--- src/rtl/car_pkg.sv ---
// Shared car constants: microsecond tick rate, default sensor hold times and
// sensor channel indices, plus the hold-time selector used by sensor_deglitch.
package car_pkg;

   localparam int unsigned CLK_PER_US   = 50;
   localparam int unsigned SHORT_US_DEF = 10000;
   localparam int unsigned LONG_US_DEF  = 100000;

   typedef enum logic [1:0] {
      CH_IR_LEFT   = 2'd0,
      CH_IR_CENTER = 2'd1,
      CH_IR_RIGHT  = 2'd2,
      CH_HALL      = 2'd3
   } sensor_ch_e;

   function automatic int unsigned holdTicks(input bit isLong,
                                             input int unsigned shortUs,
                                             input int unsigned longUs);
      return isLong ? longUs : shortUs;
   endfunction

endpackage

--- src/rtl/sensor_deglitch_if.sv ---
// Sensor-side bundle of sensor_deglitch: tick strobe, raw and conditioned
// levels, edge strobes and the glitch-counter readout.
interface sensor_deglitch_if #(
   parameter int N      = 4,
   parameter int GCNT_W = 8,
   parameter int SEL_W  = (N > 1) ? $clog2(N) : 1
);

   logic              tick_us;
   logic [N-1:0]      in;
   logic [N-1:0]      out;
   logic [N-1:0]      rise;
   logic [N-1:0]      fall;
   logic              any_change;
   logic              glitch_clr;
   logic [SEL_W-1:0]  glitch_sel;
   logic [GCNT_W-1:0] glitch_cnt;

   modport master (
      output tick_us, in, glitch_clr, glitch_sel,
      input  out, rise, fall, any_change, glitch_cnt
   );

   modport slave (
      input  tick_us, in, glitch_clr, glitch_sel,
      output out, rise, fall, any_change, glitch_cnt
   );

endinterface

--- src/rtl/deglitch_ch.sv ---
// One sensor channel: synchroniser, hold counter, edge strobes and, when
// SENSOR_DEGLITCH_GCNT_EN is defined, a saturating glitch counter.
module deglitch_ch
   import car_pkg::*;
#(
   parameter int unsigned H           = SHORT_US_DEF,
   parameter int          CNT_W       = 17,
   parameter int          SYNC_STAGES = 2,
   parameter bit          RESET_VAL   = 1'b0,
   parameter int          GCNT_W      = 8
) (
   input  logic              clk,
   input  logic              rst,
   input  logic              tick_us_i,
   input  logic              in_i,
   input  logic              glitch_clr_i,
   output logic              out_o,
   output logic              rise_o,
   output logic              fall_o,
   output logic              toggle_o,
   output logic [GCNT_W-1:0] gcnt_o
);

   localparam logic [CNT_W-1:0]       LAST     = CNT_W'(H - 1);
   localparam logic [SYNC_STAGES-1:0] SYNC_RST = {SYNC_STAGES{RESET_VAL}};

   logic [SYNC_STAGES-1:0] sync_q;
   logic                   sLevel;
   logic                   out_q, out_d;
   logic [CNT_W-1:0]       cnt_q, cnt_d;
   logic                   rise_q, rise_d;
   logic                   fall_q, fall_d;
   logic                   toggle;
   logic                   glitch;

   always_ff @(posedge clk or posedge rst) begin
      if (rst) sync_q <= SYNC_RST;
      else     sync_q <= {sync_q[SYNC_STAGES-2:0], in_i};
   end

   assign sLevel = sync_q[SYNC_STAGES-1];

   // Agreement with the output always wins, even on a tick that would finish the hold.
   always_comb begin
      cnt_d  = cnt_q;
      out_d  = out_q;
      toggle = 1'b0;
      glitch = 1'b0;
      if (sLevel == out_q) begin
         cnt_d  = '0;
         glitch = (cnt_q != '0);
      end else if (tick_us_i) begin
         if (cnt_q == LAST) begin
            cnt_d  = '0;
            out_d  = ~out_q;
            toggle = 1'b1;
         end else begin
            cnt_d = cnt_q + 1'b1;
         end
      end
   end

   assign rise_d = toggle & ~out_q;
   assign fall_d = toggle &  out_q;

   always_ff @(posedge clk or posedge rst) begin
      if (rst) begin
         out_q  <= RESET_VAL;
         cnt_q  <= '0;
         rise_q <= 1'b0;
         fall_q <= 1'b0;
      end else begin
         out_q  <= out_d;
         cnt_q  <= cnt_d;
         rise_q <= rise_d;
         fall_q <= fall_d;
      end
   end

   assign out_o    = out_q;
   assign rise_o   = rise_q;
   assign fall_o   = fall_q;
   assign toggle_o = toggle;

`ifdef SENSOR_DEGLITCH_GCNT_EN
   logic [GCNT_W-1:0] gcnt_q, gcnt_d;

   always_comb begin
      gcnt_d = gcnt_q;
      if (glitch_clr_i)                 gcnt_d = '0;
      else if (glitch && gcnt_q != '1)  gcnt_d = gcnt_q + 1'b1;
   end

   always_ff @(posedge clk or posedge rst) begin
      if (rst) gcnt_q <= '0;
      else     gcnt_q <= gcnt_d;
   end

   assign gcnt_o = gcnt_q;
`else
   logic unusedGlitch;
   assign unusedGlitch = ^{glitch, glitch_clr_i};
   assign gcnt_o       = '0;
`endif

endmodule

--- src/rtl/sensor_deglitch.sv ---
// N-channel sensor conditioner: per-channel deglitchers, the any_change OR and
// the glitch readout mux (storage only when SENSOR_DEGLITCH_GCNT_EN is defined).
module sensor_deglitch
   import car_pkg::*;
#(
   parameter int          N           = 4,
   parameter int unsigned SHORT_US    = SHORT_US_DEF,
   parameter int unsigned LONG_US     = LONG_US_DEF,
   parameter logic [N-1:0] LONG_MASK  = 'b0110,
   parameter int          CNT_W       = 17,
   parameter int          SYNC_STAGES = 2,
   parameter logic [N-1:0] RESET_VAL  = '0,
   parameter int          GCNT_W      = 8
) (
   input logic               clk,
   input logic               rst,
   sensor_deglitch_if.slave  bus
);

   localparam int SEL_W = (N > 1) ? $clog2(N) : 1;

   logic [N-1:0]             outVec;
   logic [N-1:0]             riseVec;
   logic [N-1:0]             fallVec;
   logic [N-1:0]             toggleVec;
   logic [N-1:0][GCNT_W-1:0] gcnt;
   logic                     any_change_q;

   for (genvar i = 0; i < N; i++) begin : g_ch
      deglitch_ch #(
         .H           (holdTicks(LONG_MASK[i], SHORT_US, LONG_US)),
         .CNT_W       (CNT_W),
         .SYNC_STAGES (SYNC_STAGES),
         .RESET_VAL   (RESET_VAL[i]),
         .GCNT_W      (GCNT_W)
      ) u_ch (
         .clk          (clk),
         .rst          (rst),
         .tick_us_i    (bus.tick_us),
         .in_i         (bus.in[i]),
         .glitch_clr_i (bus.glitch_clr),
         .out_o        (outVec[i]),
         .rise_o       (riseVec[i]),
         .fall_o       (fallVec[i]),
         .toggle_o     (toggleVec[i]),
         .gcnt_o       (gcnt[i])
      );
   end

   // Registered from the same toggle terms as rise/fall so all strobes line up.
   always_ff @(posedge clk or posedge rst) begin
      if (rst) any_change_q <= 1'b0;
      else     any_change_q <= |toggleVec;
   end

   assign bus.out        = outVec;
   assign bus.rise       = riseVec;
   assign bus.fall       = fallVec;
   assign bus.any_change = any_change_q;

`ifdef SENSOR_DEGLITCH_GCNT_EN
   logic [GCNT_W-1:0] glitch_cnt_q, glitch_cnt_d;

   always_comb begin
      glitch_cnt_d = '0;
      if (int'(bus.glitch_sel) < N) glitch_cnt_d = gcnt[bus.glitch_sel];
   end

   always_ff @(posedge clk or posedge rst) begin
      if (rst) glitch_cnt_q <= '0;
      else     glitch_cnt_q <= glitch_cnt_d;
   end

   assign bus.glitch_cnt = glitch_cnt_q;
`else
   logic unusedReadout;
   assign unusedReadout  = ^{bus.glitch_sel, gcnt};
   assign bus.glitch_cnt = '0;
`endif

   logic [SEL_W-1:0] unusedSelWidth;
   assign unusedSelWidth = bus.glitch_sel;

endmodule

--- src/flat_wrapper.sv ---
// flat-port wrapper written by rule: the top's interface ports become plain ports
module sensor_deglitch_flat import car_pkg::*;
#(
   parameter int          N           = 4,
   parameter int unsigned SHORT_US    = SHORT_US_DEF,
   parameter int unsigned LONG_US     = LONG_US_DEF,
   parameter logic [N-1:0] LONG_MASK  = 'b0110,
   parameter int          CNT_W       = 17,
   parameter int          SYNC_STAGES = 2,
   parameter logic [N-1:0] RESET_VAL  = '0,
   parameter int          GCNT_W      = 8
)
  (clk, rst, bus_tick_us, bus_in, bus_glitch_clr, bus_glitch_sel, bus_out, bus_rise, bus_fall, bus_any_change, bus_glitch_cnt);
  sensor_deglitch_if #(.N(N), .GCNT_W(GCNT_W)) bus_i ();
  input logic clk;
  input logic rst;
  input wire logic [$bits(bus_i.tick_us)-1:0] bus_tick_us;
  input wire logic [$bits(bus_i.in)-1:0] bus_in;
  input wire logic [$bits(bus_i.glitch_clr)-1:0] bus_glitch_clr;
  input wire logic [$bits(bus_i.glitch_sel)-1:0] bus_glitch_sel;
  output wire logic [$bits(bus_i.out)-1:0] bus_out;
  output wire logic [$bits(bus_i.rise)-1:0] bus_rise;
  output wire logic [$bits(bus_i.fall)-1:0] bus_fall;
  output wire logic [$bits(bus_i.any_change)-1:0] bus_any_change;
  output wire logic [$bits(bus_i.glitch_cnt)-1:0] bus_glitch_cnt;
  assign bus_i.tick_us = bus_tick_us;
  assign bus_i.in = bus_in;
  assign bus_i.glitch_clr = bus_glitch_clr;
  assign bus_i.glitch_sel = bus_glitch_sel;
  assign bus_out = bus_i.out;
  assign bus_rise = bus_i.rise;
  assign bus_fall = bus_i.fall;
  assign bus_any_change = bus_i.any_change;
  assign bus_glitch_cnt = bus_i.glitch_cnt;
  sensor_deglitch #(.N(N), .SHORT_US(SHORT_US), .LONG_US(LONG_US), .LONG_MASK(LONG_MASK), .CNT_W(CNT_W), .SYNC_STAGES(SYNC_STAGES), .RESET_VAL(RESET_VAL), .GCNT_W(GCNT_W)) u_core (.clk(clk), .rst(rst), .bus(bus_i));
endmodule
--- config.mk ---
export PLATFORM = ihp-sg13g2
export DESIGN_NAME = sensor_deglitch_flat
export DESIGN_NICKNAME = d
export VERILOG_FILES = /design/src/rtl/car_pkg.sv /design/src/rtl/sensor_deglitch_if.sv /design/src/rtl/deglitch_ch.sv /design/src/rtl/sensor_deglitch.sv /design/src/flat_wrapper.sv
export SDC_FILE = /design/constraint.sdc
export NUM_CORES = 1
export LEC_CHECK = 0
export ABC_AREA = 1
export BUFFER_PORTS_ARGS = -buffer_cell sg13g2_buf_2
export CAP_MARGIN = 10
export CORE_MARGIN = 20
export CORE_UTILIZATION = 50
export DETAILED_ROUTE_END_ITERATION = 10
export PLACE_DENSITY = 0.78
export SLEW_MARGIN = 20
export SYNTH_ARGS = -nofsm -noshare
export SYNTH_HDL_FRONTEND = slang
export SYNTH_SLANG_ARGS = --single-unit
--- constraint.sdc ---
create_clock -name clk -period 3.35 [get_ports clk]
set_input_delay 0.335 -clock clk [delete_from_list [all_inputs] [get_ports clk]]
set_output_delay 0.335 -clock clk [all_outputs]
set_load 0.02 [all_outputs]
--- ihp-sg13g2_excerpts/config.mk ---
# Excerpt of ihp-sg13g2/config.mk
# The design's config.mk overrides what is set with ?=.
export DONT_USE_CELLS += \
sg13g2_lgcp_1 \
sg13g2_sighold \
sg13g2_slgcp_1 \
sg13g2_dfrbp_2
export IO_PLACER_V ?= Metal2
export IO_PLACER_H ?= Metal3
export MIN_ROUTING_LAYER    ?= Metal2
export MAX_ROUTING_LAYER    ?= Metal5
--- ihp-sg13g2_excerpts/tech.lef ---
# Excerpt of ihp-sg13g2/lef/sg13g2_tech.lef
LAYER Metal1
  TYPE ROUTING ;
  DIRECTION HORIZONTAL ;
  PITCH 0.42 ;
  WIDTH 0.16 ;
END Metal1
LAYER Metal2
  TYPE ROUTING ;
  DIRECTION VERTICAL ;
  PITCH 0.48 ;
  WIDTH 0.20 ;
END Metal2
LAYER Metal3
  TYPE ROUTING ;
  DIRECTION HORIZONTAL ;
  PITCH 0.42 ;
  WIDTH 0.20 ;
END Metal3
LAYER Metal4
  TYPE ROUTING ;
  DIRECTION VERTICAL ;
  PITCH 0.48 ;
  WIDTH 0.20 ;
END Metal4
LAYER Metal5
  TYPE ROUTING ;
  DIRECTION HORIZONTAL ;
  PITCH 0.42 ;
  WIDTH 0.20 ;
END Metal5
# Excerpt of ihp-sg13g2/lef/sg13g2_stdcell.lef
SITE CoreSite
  CLASS CORE ;
  SIZE 0.48 BY 3.78 ;
END CoreSite
--- ihp-sg13g2_excerpts/setRC.tcl ---
# Excerpt of ihp-sg13g2/setRC.tcl
# Resistance in kohm and capacitance in pF, per um of wire. Final timing uses extracted values instead.
set_layer_rc -layer Metal2 -resistance 2.53519E-03 -capacitance 1.69121E-04
set_layer_rc -layer Metal3 -resistance 1.54329E-03 -capacitance 1.82832E-04
set_layer_rc -layer Metal4 -resistance 6.31424E-04 -capacitance 1.66454E-04
set_layer_rc -layer Metal5 -resistance 6.84051E-04 -capacitance 8.57431E-05
set_wire_rc -signal -resistance 2.07259E-03 -capacitance 1.73072E-04
set_wire_rc -clock -resistance 2.48603E-03 -capacitance 1.44812E-04
--- ihp-sg13g2_excerpts/cells.lib ---
/* Parts of the Liberty data used for synthesis and timing (excerpt, values as in the source). It
   holds, for a selection of cell families, the type with the most total area after synthesis of run
   1. It also covers part of the worst setup path after synthesis of run 1. Some of that path's arcs
   have their delay table, in full. The other tables are samples, cut to their first index points.
   Other cells, attributes and tables are omitted. */
/* ihp-sg13g2/lib/sg13g2_stdcell_typ_1p20V_25C.lib */
library (sg13g2_stdcell_typ_1p20V_25C) {
  delay_model : table_lookup;
  capacitive_load_unit (1,pf);
  leakage_power_unit : "1pW";
  time_unit : "1ns";
  voltage_unit : "1V";
  nom_temperature : 25;
  nom_voltage : 1.2;
  operating_conditions (sg13g2_stdcell_typ_1p20V_25C) {
    process : 1;
    temperature : 25;
    voltage : 1.2;
  }
  lu_table_template (TIMING_DELAY_7x7ds1) {
    variable_1 : input_net_transition;
    variable_2 : total_output_net_capacitance;
  }
  power_lut_template (passive_POWER_7x1ds1) {
    variable_1 : input_transition_time;
  }
  cell (sg13g2_buf_1) {
    area : 7.2576;
    pin (X) {
      direction : "output";
      function : "A";
      timing () {
        related_pin : "A";
        timing_sense : positive_unate;
        timing_type : combinational;
        cell_rise (TIMING_DELAY_7x7ds1) {
          index_1 ("0.0186, 0.0966, 0.174, 0.3294, 0.6408, 1.263, 2.5074");
          index_2 ("0.001, 0.0234, 0.039, 0.0648, 0.108, 0.18, 0.3");
          values ( \
            "0.0497009, 0.115315, 0.158891, 0.230819, 0.350969, 0.551218, 0.884669", \
            "0.0829743, 0.149228, 0.192875, 0.26469, 0.385024, 0.585176, 0.91895", \
            "0.103788, 0.170779, 0.214343, 0.286279, 0.406452, 0.606907, 0.940268", \
            "0.132908, 0.202704, 0.246186, 0.317797, 0.437829, 0.63809, 0.971759", \
            "0.172056, 0.249008, 0.292117, 0.363637, 0.483223, 0.683356, 1.01661", \
            "0.224761, 0.315172, 0.358203, 0.429152, 0.5489, 0.747993, 1.08054", \
            "0.295565, 0.406667, 0.45348, 0.525325, 0.64542, 0.845755, 1.1786" \
          );
        }
      }
    }
    pin (A) {
      direction : "input";
      capacitance : 0.00226339;
      rise_capacitance : 0.00229273;
      fall_capacitance : 0.00223405;
    }
  }
  cell (sg13g2_dfrbpq_1) {
    area : 48.9888;
    cell_leakage_power : 510.516;
    pin (Q) {
      direction : "output";
      function : "IQ";
    }
    pin (CLK) {
      direction : "input";
      capacitance : 0.00276968;
      rise_capacitance : 0.00296935;
      fall_capacitance : 0.00253673;
      internal_power () {
        rise_power (passive_POWER_7x1ds1) {
          index_1 ("0.0186, 0.0966");
          values ( \
            "0.0110468, 0.0106605" \
          );
        }
      }
    }
    pin (D) {
      direction : "input";
      capacitance : 0.00141962;
      rise_capacitance : 0.00140953;
      fall_capacitance : 0.00142972;
    }
    pin (RESET_B) {
      direction : "input";
      capacitance : 0.00508666;
      rise_capacitance : 0.00509659;
      fall_capacitance : 0.00507838;
    }
    ff (IQ,IQN) {
      clear : "RESET_B'";
      clocked_on : "CLK";
      next_state : "D";
    }
  }
  cell (sg13g2_inv_1) {
    area : 5.4432;
    cell_leakage_power : 63.0032;
    pin (Y) {
      direction : "output";
      function : "!(A)";
    }
    pin (A) {
      direction : "input";
      capacitance : 0.00286745;
      rise_capacitance : 0.0029192;
      fall_capacitance : 0.00281571;
    }
  }
  cell (sg13g2_nand4_1) {
    area : 10.8864;
    pin (Y) {
      direction : "output";
      function : "!(A*B*C*D)";
      timing () {
        related_pin : "B";
        timing_sense : negative_unate;
        timing_type : combinational;
        cell_fall (TIMING_DELAY_7x7ds1) {
          index_1 ("0.0186, 0.0966, 0.174, 0.3294, 0.6408, 1.263, 2.5074");
          index_2 ("0.001, 0.0234, 0.039, 0.0648, 0.108, 0.18, 0.3");
          values ( \
            "0.0712232, 0.249198, 0.371532, 0.573904, 0.912287, 1.4768, 2.41725", \
            "0.0971045, 0.281225, 0.404159, 0.607289, 0.945852, 1.51009, 2.45048", \
            "0.115536, 0.311595, 0.435433, 0.638403, 0.97753, 1.54208, 2.48256", \
            "0.142168, 0.366828, 0.495835, 0.701153, 1.0408, 1.60588, 2.54714", \
            "0.179651, 0.458491, 0.602686, 0.821321, 1.16821, 1.73442, 2.67545", \
            "0.235331, 0.597597, 0.774187, 1.02576, 1.4034, 1.98936, 2.93715", \
            "0.322433, 0.80121, 1.02814, 1.34115, 1.78887, 2.44142, 3.4374" \
          );
        }
      }
    }
    pin (A) {
      direction : "input";
      capacitance : 0.00287103;
      rise_capacitance : 0.00290247;
      fall_capacitance : 0.00283958;
    }
    pin (B) {
      direction : "input";
      capacitance : 0.00301034;
      rise_capacitance : 0.00310698;
      fall_capacitance : 0.00291369;
    }
    pin (C) {
      direction : "input";
      capacitance : 0.00302907;
      rise_capacitance : 0.00313842;
      fall_capacitance : 0.00291972;
    }
    pin (D) {
      direction : "input";
      capacitance : 0.00299934;
      rise_capacitance : 0.00312127;
      fall_capacitance : 0.00287742;
    }
  }
  cell (sg13g2_nor2_1) {
    area : 7.2576;
    cell_leakage_power : 82.9235;
    pin (Y) {
      direction : "output";
      function : "!(A+B)";
    }
    pin (A) {
      direction : "input";
      capacitance : 0.00304068;
      rise_capacitance : 0.00301218;
      fall_capacitance : 0.00306918;
    }
    pin (B) {
      direction : "input";
      capacitance : 0.00291906;
      rise_capacitance : 0.00299277;
      fall_capacitance : 0.00284534;
    }
  }
}
=== Yosys cells after proc, flatten, opt, wreduce, memory -nomap -nowiden ===
Cells that the tools add are included.

* Add/sub/neg operators: 4
* Equal/unequal tests: 8
* Multiplexer cells: 24
* Bitwise logic cells: 16
* Reductions and logical operators: 9

{| class="wikitable"
|+ Operator list
! cell !! count
|-
| $mux W17 || 12
|-
| $add A17 B1 Y17 const B || 4
|-
| $eq A17 B14 Y1 const B || 2
|-
| $eq A17 B17 Y1 const B || 2
|-
| $mux W1 || 12
|-
| $reduce_and A3 Y1 || 4
|-
| $and A1 B1 Y1 || 8
|-
| $not A1 Y1 || 8
|-
| $reduce_bool A2 Y1 || 4
|-
| $eq A1 B1 Y1 || 4
|-
| $reduce_or A4 Y1 || 1
|}

* Register bits after elaboration: 89
* Input bits: 10
* Word-level logic and storage cells: 82

=== Longest topological paths before layout ===
Gate-level depths: netlist of run 1.

* Depth after elaboration: 5
* Depth in mapped cells: 10
* Gate-level depth less buffers: 10

=== Hierarchy ===
Synthesis of run 1 repeated with hierarchy kept, for this count alone.

* Cells, all modules: 560
* Area, all modules: 8386.1 um2

{| class="wikitable"
|+ By module, submodules not included
! module !! times used !! cells an instance !! area an instance (um2) !! seq. area each (um2)
|-
| deglitch_ch at u_core.g_ch[1].u_ch ... || 2 || 146 || 2157.3 || 1077.8
|-
| deglitch_ch at u_core.g_ch[0].u_ch ... || 2 || 127 || 1959.5 || 1077.8
|-
| sensor_deglitch || 1 || 14 || 152.4 || 49.0
|}

=== Worst setup path before layout of run 1 ===
No wires, ideal clock.

* Kind: in2reg
* From: input port bus_tick_us
* To: register u_core.g_ch[2].u_ch.cnt_q[10]
* Library setup time: 128 ps
* Arrival time: 1107 ps
* Path slack: 2115 ps
* Stages on the path: 6
* Buffers on the path: 4
* Path through: buf_1 > buf_1 > buf_1 > buf_1 > nand4_1 > o21ai_1

* Longest elaborated chain between the ends: 1

{| class="wikitable"
|+ RTL lines
! what !! line !! RTL
|-
| start: declaration || flat_wrapper.sv:17 || <nowiki>input wire logic [$bits(bus_i.tick_us)-1:0] bus_tick_us;</nowiki>
|-
| $reduce_bool A2 Y1 (no line) || -- ||
|-
| end signal: assignment || deglitch_ch.sv:74 || <nowiki>cnt_q <= cnt_d;</nowiki>
|-
| end: declaration || deglitch_ch.sv:30 || <nowiki>logic [CNT_W-1:0] cnt_q, cnt_d;</nowiki>
|}

No other way between the ends.
A chain may end at the register's enable or synchronous reset.

=== Worst setup path in the final report of run 1 ===
* From: register u_core.g_ch[0].u_ch.cnt_q[0]
* To: register u_core.g_ch[0].u_ch.cnt_q[16]

* Longest elaborated chain between the ends: 4
* Elaborated cells between the ends (all ways): 5
* Classes of those cells: add/sub (1); eq/ne (1); mux (3)

{| class="wikitable"
|+ RTL lines
! what !! line !! RTL
|-
| start: declaration || deglitch_ch.sv:30 ||
|-
| start signal: assignment || deglitch_ch.sv:74 ||
|-
| $add A17 B1 Y17 or $eq A17 B14 Y1 (tied branches) || deglitch_ch.sv:58, deglitch_ch.sv:53 ||
|-
| $mux W17 * || deglitch_ch.sv:53 || <nowiki>if (cnt_q == LAST) begin</nowiki>
|-
| $mux W17 * || deglitch_ch.sv:52 || <nowiki>end else if (tick_us_i) begin</nowiki>
|-
| $mux W17 * || deglitch_ch.sv:49 || <nowiki>if (sLevel == out_q) begin</nowiki>
|}

Mark *: on every way between the ends. The rest lies on a longest branch, timed or not. The select of a mux whose other input is x is not followed.

=== Cells and area after synthesis of run 1, for the excerpt's cell types ===
{| class="wikitable"
|+ Cells by type
! library cell !! count !! total area (um2)
|-
| dfrbpq_1 || 89 || 4360.0
|-
| nor2_1 || 67 || 486.3
|-
| inv_1 || 82 || 446.3
|-
| buf_1 || 28 || 203.2
|-
| nand4_1 || 8 || 87.1
|-
| other types (19) || 248 || 2273.3
|-
| total || 522 || 7856.2
|}

=== Cell delays on the worst setup path before layout of run 1 ===
No wires, ideal clock.

* Kind: in2reg
* Input arrival: 0.3350 ns

{| class="wikitable"
|+ Arc by arc
! library cell !! timing arc !! edge in and out !! input slew (ns) !! output load (pF) !! arc delay (ns)
|-
| buf_1 || A -> X || rise -> rise || 0.0000 || 0.0174 || 0.0898
|-
| buf_1 || A -> X || rise -> rise || 0.0797 || 0.0290 || 0.1574
|-
| buf_1 || A -> X || rise -> rise || 0.1264 || 0.0296 || 0.1749
|-
| buf_1 || A -> X || rise -> rise || 0.1292 || 0.0304 || 0.1779
|-
| nand4_1 || B -> Y || rise -> fall || 0.1324 || 0.0031 || 0.1236
|-
| o21ai_1 || B1 -> Y || fall -> rise || 0.0854 || 0.0014 || 0.0483
|}

* Arrival time: 1.1069 ns
* Required time: 3.2222 ns
* Path slack: 2.1154 ns

==> results list, run 1 <==
- Walking the worst path, the cells encountered are nand2_2, nor2_2, nand3_1, nor3_2, nand3_1, nor3_2, nand2_2, nand2b_2, nor2b_2.
- Post-cts sizing count: 0
- The count of final hold-check violations was 0.
- The design draws 2.14 mW.
- The critical path ends at u_core.g_ch[0].u_ch.cnt_q[16].
- Power density of the placed cells: 252 nW/um2
- Net count reported at finish: 573
- Flip-flop and latch count after synthesis: 89
- The region available for standard cell placement spans 15100 um2.
- The worst hold path belongs to the class in2reg.
- The number of max-fanout violations in the final report came to 1.
* Max Cap Viol: 0
- CTS tree: done
- By startpoint and endpoint, the worst setup path is classified as reg2reg.
- The first TritonRoute pass finished after 4 iterations.
- For this run, the register share of the synthesized area comes to 0.555.
* Cell area after technology mapping: 7860 um2
- Counting I/O delays and the setup requirement, the final critical path takes 1.51 ns.
- Cell at the root of the clock tree: sg13g2_buf_4
* Post-DR vias/cell: 6.11
* Violations in the final reports: fanout limit
- Number of distinct library cell variants in the gate-level netlist after synthesis: 24
- End of the worst register-to-register path: u_core.g_ch[0].u_ch.cnt_q[16]
- Clock edge transition at the registers on the reported setup and hold paths: 0.04 ns
- Std cell rows: 32
* Clock Power Share: 0.294
- The repair_antennas step left the layout with diodes totalling 0.
- Across every metal layer, demand over resource in global routing totals 0.0641.
* Die Span Y: 165 um
- Headroom to the max-slew limit came out at 0.876.
- Counting tap cells, the placed design contains a total of 544 instances.
- The clock net in this run drives a total of 89 sinks.
* Slowest library cell on the worst path: sg13g2_dfrbpq_1
- DRC violations left: 0
* Cell internal pwr: 1.83 mW
- Crit path max fanout: 5
* Area of the die: 27300 um2
- Net Sw Frac: 0.146
- Transition time at the pin with the least slew margin: 0.310 ns
- In this run the horizontal extent of the chip is 165 um.
* Peak VDD IR: 3690 uV
* Number of levels the H-tree was split into: 4
- Data arrival time of the critical path: 1.73 ns
- For this run, the number of Yosys warnings is 1.
- Once layout is complete, the cells apart from fillers number 568.
* Kind of start point of the critical path: flip-flop
- Launch instance of the worst register-to-register path: u_core.g_ch[0].u_ch.cnt_q[0]
- Gate Count Post-Synth: 522
- After routing, the total negative slack on setup checks comes to 0 ns.
* Launch point of the critical path: u_core.g_ch[0].u_ch.cnt_q[0]
* Number of setup violations in the final report: 0
- Post-detail-place hpwl: 9170 um
* Later-pin clock latency in the skew report: 0.34 ns
- Overflow left after global routing: 0
- Antenna violations before repair: 0
* Tapcells inserted: 0
* Cell count along the critical path: 9
- The congestion estimate from routability-driven global placement came to 0.488.
- After detailed routing, the average wire length per cell comes to 21.0 um.
- Summed over all layers, the routed wires come to 12000 um.
* Highest achievable clock rate: 0.661 GHz
- Worst R2R Setup Slack: 1.84 ns
- Cell leakage power: 452 nW
* Effective utilization at floorplan: 0.520
- The number of global-route vias before repair is 3517.
- The area growth from synthesis to layout is 7.94%.
* Data required, critical path: 3.57 ns
- P_sw: 0.311 mW
- In this run, CTS created clock tree buffers numbering 17.
- Port bufs: 19
- Worst Reg-to-Reg Cells: 9
* Ratio of cells with drive above 1 in the final layout: 0.0915
- Unrepaired setup endpoints after global routing: false
- Power share of the sequential group: 0.678
- Largest stage delay on the critical path: 0.22 ns
- The critical path contains buffers and inverters numbering 0 combined.
- The max-slew violation count came to 0.
* Wire length of the first global-routing pass: 20200 um
- After the first detailed-routing iteration, the DRC count stood at 228.
* Comb pwr share: 0.028
- The routed layout has 3469 vias.
* Count of pins on the block boundary: 31
- Maximum root-to-sink buffer count: 2
- After synthesis, the mean cell area works out to 15.1 um2.
* Hold_buf cts: 0
- Final antenna-violating net count: 0
- In the finished design, the share of the clock period the worst path needs comes to 0.452.
- Nature of the critical path endpoint: flip-flop
* Largest net degree at the start of global routing: 17
* Post-route clock skew: 0.00542 ns
* Worst path top cell family by delay: simple AND/OR/NAND/NOR gates
- Post-CTS Setup Repair Bufs: 0
* Status: finished with violations
power groups by stage:
stage / combinational [mW] / clock [mW] / sequential, mW
CTS: 0.0601 / 0.641 / 1.45
global placement: 0.0589 / 0 / 1.46
finish: 0.0602 / 0.628 / 1.45
global route: 0.0675 / 0.684 / 1.45
floorplan: 0.0426 / 0 / 1.47
detailed placement: 0.0595 / 0 / 1.47
how the worst min path moves through the flow:
stage / cells past startpoint / slack, ns / to / startpoint
finish: 1 / 0.08 / u_core.g_ch[3].u_ch.sync_q[0] / bus_in[3]
global route: 1 / 0.03 / u_core.g_ch[3].u_ch.sync_q[0] / bus_in[3]
CTS: 1 / 0.06 / u_core.g_ch[3].u_ch.sync_q[0] / bus_in[3]
detailed placement: 0 / 0.19 / u_core.g_ch[0].u_ch.sync_q[1] / u_core.g_ch[0].u_ch.sync_q[0]
global placement: 0 / 0.18 / u_core.g_ch[0].u_ch.sync_q[1] / u_core.g_ch[0].u_ch.sync_q[0]
floorplan: 0 / 0.18 / u_core.g_ch[0].u_ch.sync_q[1] / u_core.g_ch[0].u_ch.sync_q[0]
cell families (layout without fill, tap and decap cells):
| logic type | count (synthesis) | in the layout | share of synthesized area |
|---|---|---|---|
| other cells | 1 | 8 | 0.000924 |
| flops | 89 | 89 | 0.555 |
| simple gates | 262 | 262 | 0.289 |
| buf+inv | 110 | 149 | 0.0827 |
| compound gates | 60 | 60 | 0.0727 |
cell usage after synthesis:
cell type / number / area, um2
sg13g2_nand4_1: 8 / 87.1
sg13g2_buf_1: 28 / 203
sg13g2_nand2b_2: 2 / 29.0
sg13g2_and3_1: 4 / 50.8
sg13g2_o21ai_1: 26 / 236
sg13g2_nor2_2: 3 / 32.7
sg13g2_nand3_1: 29 / 263
sg13g2_a21oi_1: 25 / 227
sg13g2_a221oi_1: 1 / 14.5
sg13g2_nor2_1: 67 / 486
sg13g2_dfrbpq_1: 89 / 4360
sg13g2_a21o_1: 4 / 50.8
sg13g2_nand2b_1: 3 / 27.2
sg13g2_tielo: 1 / 7.26
sg13g2_nor4_1: 8 / 87.1
sg13g2_nand2_2: 5 / 54.4
sg13g2_nor3_2: 4 / 65.3
sg13g2_a22oi_1: 4 / 43.4
sg13g2_nor2b_1: 26 / 236
sg13g2_inv_1: 82 / 446
sg13g2_nor2b_2: 2 / 25.4
sg13g2_nand2_1: 51 / 370
sg13g2_nor3_1: 46 / 417
sg13g2_and2_1: 4 / 36.3
metal layers:
metal | vias up | track usage | wire, um
Metal5 | - | 0 | 0
Metal4 | 0 | 0.000168 | 355
Metal3 | 74 | 0.101 | 5350
Metal2 | 1572 | 0.162 | 6250
Metal1 | 1823 | - | -
layout make-up:
class                           count  area, um2
Clock buffer                       17        392
Timing Repair Buffer               43        347
Fill cell                         812       6620
Multi-Input combinational cell    322       2840
Inverter                           82        446
Clock inverter                      7       38.1
Tie cell                            8       58.1
Sequential cell                    89       4360
cell usage in the layout, fill, tap and decap left out, drive strengths merged, types with 25 or more instances in the layout:
| cell | count |
|---|---|
| a21oi | 25 |
| buf | 60 |
| dfrbpq | 89 |
| inv | 89 |
| nand2 | 56 |
| nand3 | 29 |
| nor2 | 70 |
| nor2b | 28 |
| nor3 | 50 |
| o21ai | 26 |
through the flow:
step / setup WS (ns) / utilization / hold WS, ns / instance area (um2)
floorplan: 1.27 / - / 0.184 / 7910
detailed placement: 1.85 / 0.533 / 0.185 / 8050
global placement: 1.90 / 0.533 / 0.184 / 8050
global route: 1.69 / 0.562 / 0.0331 / 8480
finish: 1.84 / 0.562 / 0.0778 / 8480
CTS: 1.84 / 0.562 / 0.0620 / 8480
flip-flops by register name, summed over array words and instances (netlist names):
register / flops
u_core.g_ch.u_ch.cnt_q: 68
u_core.g_ch.u_ch.sync_q: 8
u_core.g_ch.u_ch.fall_o: 4
u_core.g_ch.u_ch.out_o: 4
u_core.g_ch.u_ch.rise_o: 4
u_core.bus.any_change: 1
Note: power is estimated with default switching activity, not from simulation.
==> inputs of run 2 (changes only) <==
Clock period 3.35 ns to 1.41 ns, I/O delays scaled along.
==> run 2 against run 1 <==
  * The run still ends with fanout limit unresolved
  * Wire length grew 4.8%
  * Power grew 140%
  * Flip-flop and latch count stayed put
  * Cell count grew 4.8%
  * Register-to-register slack lost 1.8 ns
  * Critical endpoint is now u_core.g_ch[2].u_ch.cnt_q[8]
  * Largest power group unchanged
==> results list, run 2 (synthesis results as in run 1) <==
* DRC violations left: 0 (unchanged)
- The number of flip-flops in the largest register was 68 (unchanged).
- The register bank with the most flops was u_core.g_ch.u_ch.cnt_q (unchanged).
* Ratio of cells with drive above 1 in the final layout: 0.104 (was 0.0915)
- Initial drt markers: 175 (was 228)
- Hold wc startpoint: bus_tick_us (was bus_in[3])
- The kind of start point of the critical path was a flip-flop (unchanged).
- Time the worst path needs with I/O delays and setup: 1.37 ns (was 1.51 ns)
- The length of the first detailed-routing pass in iterations came to 4 (unchanged).
- Final antenna-violating net count: 0 (unchanged)
- The height of the die is 165 um (unchanged).
- The number of max-capacitance violations reported was 0 (unchanged).
- Wire length on Metal3: 5370 um (was 5350 um)
- Number of sinks driven by the clock tree: 89 (unchanged)
* Commonest cells after routing, fill and taps aside: sg13g2_inv_1, sg13g2_dfrbpq_1, sg13g2_nor2_1 (unchanged)
- The number of placement rows is 32 (unchanged).
* Vias in the first global route: 3533 (was 3517)
- Launch instance of the worst register-to-register path: u_core.g_ch[2].u_ch.cnt_q[0] (was u_core.g_ch[0].u_ch.cnt_q[0])
- The antenna diode count is 0 (unchanged).
- The tap cell count is 0 (unchanged).
* Number of setup violations in the final report: 0 (unchanged)
- Crit Path Category: reg2reg (unchanged)
* Cell at the root of the clock tree: sg13g2_buf_4 (unchanged)
- Violations in the final reports: fanout limit (unchanged).
- Max-Slew Margin vs Limit: 0.885 (was 0.876)
* Total power: 5.12 mW (was 2.14 mW)
* Hold Path Sink: u_core.g_ch[1].u_ch.cnt_q[4] (was u_core.g_ch[3].u_ch.sync_q[0])
- Wl on Metal2: 6470 um (was 6250 um)
- Leading registers by flop count: u_core.g_ch.u_ch.cnt_q (68), u_core.g_ch.u_ch.sync_q (8) (unchanged).
* CTS tree: done (unchanged)
- Horiz. Die Dim: 165 um (unchanged)
- The synthesis-to-layout area growth came to 11.6% (was 7.94%).
- Worst hold path class: in2reg (unchanged)
- Status: finished with violations (unchanged)
- Post-detail-place hpwl: 9490 um (was 9170 um)
- The max-slew violation count was 0 (unchanged).
- The pin count of the biggest net entering global routing was 17 (unchanged).
- Cell leakage power: 436 nW (was 452 nW)
* Largest stage delay on the critical path: 0.21 ns (was 0.22 ns)
* Slowest library cell on the worst path: sg13g2_dfrbpq_1 (unchanged)
- The overall via count from detail_route was 3630 (was 3469).
- Count of buffer and inverter cells on the critical path: 3 (was 0)
- Cell-by-cell listing of the critical path: nand4_1, buf_2, buf_1, nor2_1, inv_1, nor3_1, nand2_1, a221oi_1 (was nand2_2, nor2_2, nand3_1, nor3_2, nand3_1, nor3_2, nand2_2, nand2b_2, nor2b_2)
- The aggregate negative setup slack came to 0 ns (unchanged).
- Global placer's final weighted congestion: 0.484 (was 0.488)
* Maximum root-to-sink buffer count: 2 (unchanged)
* Fill cells: 805 (was 812)
* Unrepaired setup endpoints after global routing: true (was false)
* Count of pins on the block boundary: 31 (unchanged)
* Worst Reg-to-Reg Cells: 8 (was 9)
- Routed wirelength normalized by instance count: 21.1 um (was 21.0 um)
- Number of buffers inserted during clock tree synthesis: 17 (unchanged)
* Data arrival time of the critical path: 1.56 ns (was 1.73 ns)
- The full die area was 27300 um2 (unchanged).
- Final count of hold timing violations: 0 (unchanged)
- The final critical-path share of the clock period is 0.970 (was 0.452).
* Core footprint: 15100 um2 (unchanged)
- The post-route clock skew was 0.00481 ns (was 0.00542 ns).
- Hold WS: 0.0425 ns (was 0.0778 ns)
- The source-to-sink clock delay at the later pin of the worst-skew pair came to 0.33 ns (was 0.34 ns).
- The vias per cell was 6.10 (was 6.11).
* Net count reported at finish: 600 (was 573)
* Worst path top cell family by delay: simple AND/OR/NAND/NOR gates (unchanged)
* Peak VDD IR: 9140 uV (was 3690 uV)
- Number of cells traversed by the worst hold path: 3 (was 1)
- End of the worst register-to-register path: u_core.g_ch[2].u_ch.cnt_q[8] (was u_core.g_ch[0].u_ch.cnt_q[16])
- Port bufs: 19 (unchanged)
* Worst R2R Setup Slack: 0.04 ns (was 1.84 ns)
- The number of max-fanout violations in the final report is 1 (unchanged).
- Number of levels the H-tree was split into: 4 (unchanged)
- The wire length of the first global-routing pass is 20600 um (was 20200 um).
* Power density of the placed cells: 583 nW/um2 (was 252 nW/um2)
* Data required, critical path: 1.60 ns (was 3.57 ns)
- The fmax is 0.731 GHz (was 0.661 GHz).
- The routed wire length on Metal4 is 692 um (was 355 um).
* Antenna violations before repair: 0 (unchanged)
- The critical-path maximum fanout is 4 (was 5).
* Final core utilization: 0.581 (was 0.562)
- Global-route usage over all layers: 0.0653 (was 0.0641)
* Overflow left after global routing: 0 (unchanged)
- Clock edge transition at the registers on the reported setup and hold paths: 0.04 ns (about the same)
- Nature of the critical path endpoint: flip-flop (unchanged)
- Drt total wl: 12500 um (was 12000 um)
- The effective utilization at floorplan is 0.520 (unchanged).
- Transition time at the pin with the least slew margin: 0.288 ns (was 0.310 ns)
==> run 2: area by class of cell <==
type	instances	area, um2	share of cell area
inverter	82	448	0.0511
tie	8	58.1	0.00662
clock buffer	17	392	0.0447
timing repair buffer	70	622	0.0710
multi-input combinational	322	2850	0.325
clock inverter	7	38.1	0.00434
sequential	89	4360	0.497
==> run 2: power by group <==
part           switching (mW)  total (mW)  internal (mW)
clock                   0.639        1.51          0.870
sequential             0.0140        3.45           3.43
combinational           0.111       0.163         0.0516
==> run 2: worst max-delay path by stage <==
stage / start / end / slack, ns / cells past startpoint
6_report: u_core.g_ch[2].u_ch.cnt_q[0] / u_core.g_ch[2].u_ch.cnt_q[8] / 0.04 / 8
5_1_grt: u_core.g_ch[2].u_ch.cnt_q[0] / u_core.g_ch[2].u_ch.cnt_q[8] / -0.03 / 8
4_1_cts: u_core.g_ch[2].u_ch.cnt_q[0] / u_core.g_ch[2].u_ch.cnt_q[16] / 0.10 / 8
3_5_place_dp: u_core.g_ch[0].u_ch.cnt_q[0] / u_core.g_ch[0].u_ch.cnt_q[16] / 0.11 / 9
3_3_place_gp: u_core.g_ch[0].u_ch.cnt_q[0] / u_core.g_ch[0].u_ch.cnt_q[16] / 0.15 / 9
2_1_floorplan: u_core.g_ch[3].u_ch.cnt_q[0] / u_core.g_ch[3].u_ch.cnt_q[16] / 0.19 / 9
==> run 2: timing repair <==
action,4_1_cts,5_1_grt
endpoints found under the setup margin,0,9
endpoints found under the hold margin,4,0
resized for setup,0,4
setup buffers,0,8
hold buffers,4,0
==> run 2: worst reg2reg max path, stage delays in order (launching register included) <==
cell and delay (ns):
sg13g2_dfrbpq_1 0.21, sg13g2_nand4_1 0.20, sg13g2_buf_2 0.14, sg13g2_buf_1 0.08, sg13g2_nor2_1 0.09, sg13g2_inv_1 0.08, sg13g2_nor3_1 0.17, sg13g2_nand2_1 0.12
sg13g2_a221oi_1 0.13
==> run 2: stage by stage <==
stage | setup WS (ns) | std cells | instance area (um2)
after floorplan | 0.194 | 529 | 7910
after global placement | 0.154 | 559 | 8200
after detailed placement | 0.109 | 559 | 8200
after CTS | 0.101 | 587 | 8700
after global routing | -0.0305 | 595 | 8770
final | 0.0427 | 595 | 8770
==> run 2: routing by layer <==
metal / up-vias / track usage / part of all wire
Metal2: 1613 / 0.167 / 0.52
Metal3: 134 / 0.102 / 0.43
Metal4: 0 / 0 / 0.055
Metal1: 1883 / - / -
Metal5: - / 0 / 0
==> inputs of run 3 (changes only) <==
Settings changed: BUFFER_PORTS_ARGS -buffer_cell sg13g2_buf_2 to -buffer_cell sg13g2_buf_1.
==> run 3 against run 2 <==
  * Die area unchanged
  * Worst hold slack better by 0.027 ns
  * Power down 0.62%
  * Clock skew down 0.0021 ns
  * Combinational power down 5%
  * The run still ends with fanout limit unresolved
  * Highest routed layer is now Metal5
  * Cell area up 0.17%
  * Critical path type unchanged
  * Core utilization up 0.096 points
  * Non-clock buffer count up 9
  * Maximum frequency up 0.51%
  * Count of clock-buffer cells in the layout unchanged
==> results list, run 3 (synthesis results as in run 1) <==
- The aggregate negative setup slack came to 0 ns (unchanged).
- The wire length of the first global-routing pass is 20300 um (was 20600 um).
* Register bank with the most flops: u_core.g_ch.u_ch.cnt_q (unchanged)
- The length of the first detailed-routing pass in iterations came to 4 (unchanged).
- The max-slew violation count is 0 (unchanged).
- The height of the die was 165 um (unchanged).
- Power density of the placed cells: 579 nW/um2 (was 583 nW/um2)
- The number of global-route vias before repair is 3542 (was 3533).
* Total via count in the routed design: 3577 (was 3630)
- Time the worst path needs with I/O delays and setup: 1.36 ns (was 1.37 ns)
* Portion of the clock cycle consumed by the worst path in the final layout: 0.965 (was 0.970)
- The starting DRC count in detailed routing came to 207 (was 175).
- The net count reported at finish is 609 (was 600).
- The overflow left after global routing was 0 (unchanged).
- Drt total wl: 12100 um (was 12500 um)
* Commonest cells after routing, fill and taps aside: sg13g2_inv_1, sg13g2_dfrbpq_1, sg13g2_buf_1 (was sg13g2_inv_1, sg13g2_dfrbpq_1, sg13g2_nor2_1)
- Largest net degree at the start of global routing: 17 (unchanged)
- The total routing usage reported by global routing came to 0.0634 (was 0.0653).
- The full die area was 27300 um2 (unchanged).
- The CTS buffer count came to 17 (unchanged).
- Worst hold path class: in2async (was in2reg)
- The count of filler cells inserted in the layout came to 801 (was 805).
- Worst slack at placement: 0.0534 ns (was 0.109 ns)
- Core footprint: 15100 um2 (unchanged)
* Horiz. Die Dim: 165 um (unchanged)
- Violations in the final reports: fanout limit (unchanged).
- The number of max-capacitance violations reported was 0 (unchanged).
- The half-perimeter wire length after placement came to 9340 um (was 9490 um).
- Largest stage delay on the critical path: 0.21 ns (about the same)
- Final core utilization: 0.582 (was 0.581)
* Crit Path Category: reg2reg (unchanged)
- The maximum clock path buffer count came to 2 (unchanged).
* Largest register FFs: 68 (unchanged)
- Post-Place Cells: 558 (was 559)
- Cell-by-cell listing of the critical path: nand2_1, nor2_2, nand3_1, nor3_2, nand3_1, nor3_2, nand3_1, nand2_1, nor2b_2 (was nand4_1, buf_2, buf_1, nor2_1, inv_1, nor3_1, nand2_1, a221oi_1)
* Number of levels the H-tree was split into: 4 (unchanged)
- The nature of the critical path endpoint was a flip-flop (unchanged).
* Post-route clock skew: 0.00274 ns (was 0.00481 ns)
- The total clock sinks was 89 (unchanged).
* Post-DR vias/cell: 5.92 (was 6.10)
- The wire length per cell after detailed routing came to 20.1 um (was 21.1 um).
* Status: finished with violations (unchanged)
- The fmax came to 0.735 GHz (was 0.731 GHz).
- The number of buffer and inverter instances along the worst setup path came to 0 (was 3).
- Final antenna-violating net count: 0 (unchanged)
- The post-placement cell area is 8130 um2 (was 8200 um2).
* Worst path top cell family by delay: simple AND/OR/NAND/NOR gates (unchanged)
* Effective utilization at floorplan: 0.520 (unchanged)
* Count of antenna diodes in the layout: 0 (unchanged)
* Tapcells inserted: 0 (unchanged)
- The leakage power was 435 nW (was 436 nW).
* Launch instance of the worst register-to-register path: u_core.g_ch[0].u_ch.cnt_q[3] (was u_core.g_ch[2].u_ch.cnt_q[0])
- Std cell rows: 32 (unchanged)
* Port bufs: 19 (unchanged)
* Total power: 5.09 mW (was 5.12 mW)
* Clock edge transition at the registers on the reported setup and hold paths: 0.03 ns (was 0.04 ns)
- Cell at the root of the clock tree: sg13g2_buf_4 (unchanged)
- Final worst-path setup slack: 0.0497 ns (was 0.0427 ns)
- Hold WS: 0.0694 ns (was 0.0425 ns)
- The critical path data arrival time is 1.58 ns (was 1.56 ns).
- Launch point of the critical path: u_core.g_ch[0].u_ch.cnt_q[3] (was u_core.g_ch[2].u_ch.cnt_q[0])
- Counting stages on the worst path, the most repeated cell is sg13g2_nand3_1.
- The number of I/O pins came to 31 (unchanged).
- Number of setup violations in the final report: 0 (unchanged)
- Total non-filler cell area in the finished layout: 8790 um2 (was 8770 um2)
- Antenna violations before repair: 0 (unchanged)
- Data required, critical path: 1.63 ns (was 1.60 ns)
- Max-fanout violation count: 1 (unchanged)
- The DRC violations left was 0 (unchanged).
* Max-Slew Margin vs Limit: 0.858 (was 0.885)
- Ratio of cells with drive above 1 in the final layout: 0.0778 (was 0.104)
- Later-pin clock latency in the skew report: 0.33 ns (about the same)
- The routability-driven placement congestion ratio is 0.485 (was 0.484).
- Area delta synth->final: 11.8% (was 11.6%)
* Kind of start point of the critical path: flip-flop (unchanged)
- Leading registers by flop count: u_core.g_ch.u_ch.cnt_q (68), u_core.g_ch.u_ch.sync_q (8) (unchanged).
* Final count of hold timing violations: 0 (unchanged)
* Crit path max fanout: 4 (unchanged)
- The clock tree from TritonCTS is done (unchanged).
* Final std cells w/o fill: 604 (was 595)
- The worst voltage drop across the vdd grid came to 15000 uV (was 9140 uV).
- Slowest library cell on the worst path: sg13g2_nor3_2 (was sg13g2_dfrbpq_1)
* Transition time at the pin with the least slew margin: 0.356 ns (was 0.288 ns)
run 3: cell type report:
| class | count | area [um2] | share of cell area |
|---|---|---|---|
| sequential | 89 | 4360 | 0.496 |
| multi-input combinational | 322 | 2870 | 0.327 |
| timing repair buffer | 79 | 619 | 0.0704 |
| inverter | 82 | 448 | 0.0510 |
| clock buffer | 17 | 392 | 0.0446 |
| tie | 8 | 58.1 | 0.00661 |
| clock inverter | 7 | 38.1 | 0.00434 |
run 3: power by group:
group | switching [mW] | internal, mW | total (mW)
clock | 0.615 | 0.869 | 1.48
sequential | 0.0141 | 3.43 | 3.45
combinational | 0.109 | 0.0458 | 0.155
run 3: what timing repair did:
item | 4_1_cts | 5_1_grt
setup endpoints to repair | 0 | 12
resized for setup | 0 | 8
hold endpoints to repair | 4 | 0
setup buffers | 0 | 18
hold buffers | 4 | 0
run 3: final timing paths:
kind | end | slack, ns | cells after the start
max | u_core.g_ch[0].u_ch.cnt_q[16] | 0.05 | 9
min reg2reg | u_core.g_ch[2].u_ch.sync_q[1] | 0.19 | 0
max in group asynchronous | u_core.g_ch[2].u_ch.cnt_q[16] | 0.91 | 4
max reg2reg | u_core.g_ch[0].u_ch.cnt_q[16] | 0.05 | 9
min in group clk | u_core.g_ch[3].u_ch.cnt_q[0] | 0.18 | 3
min | u_core.g_ch[1].u_ch.rise_o | 0.07 | 2
run 3: routing by layer:
metal   wire, um  GRT usage
Metal2      6480      0.157
Metal3      5230      0.102
Metal4       409   0.000841
Metal5        15          0
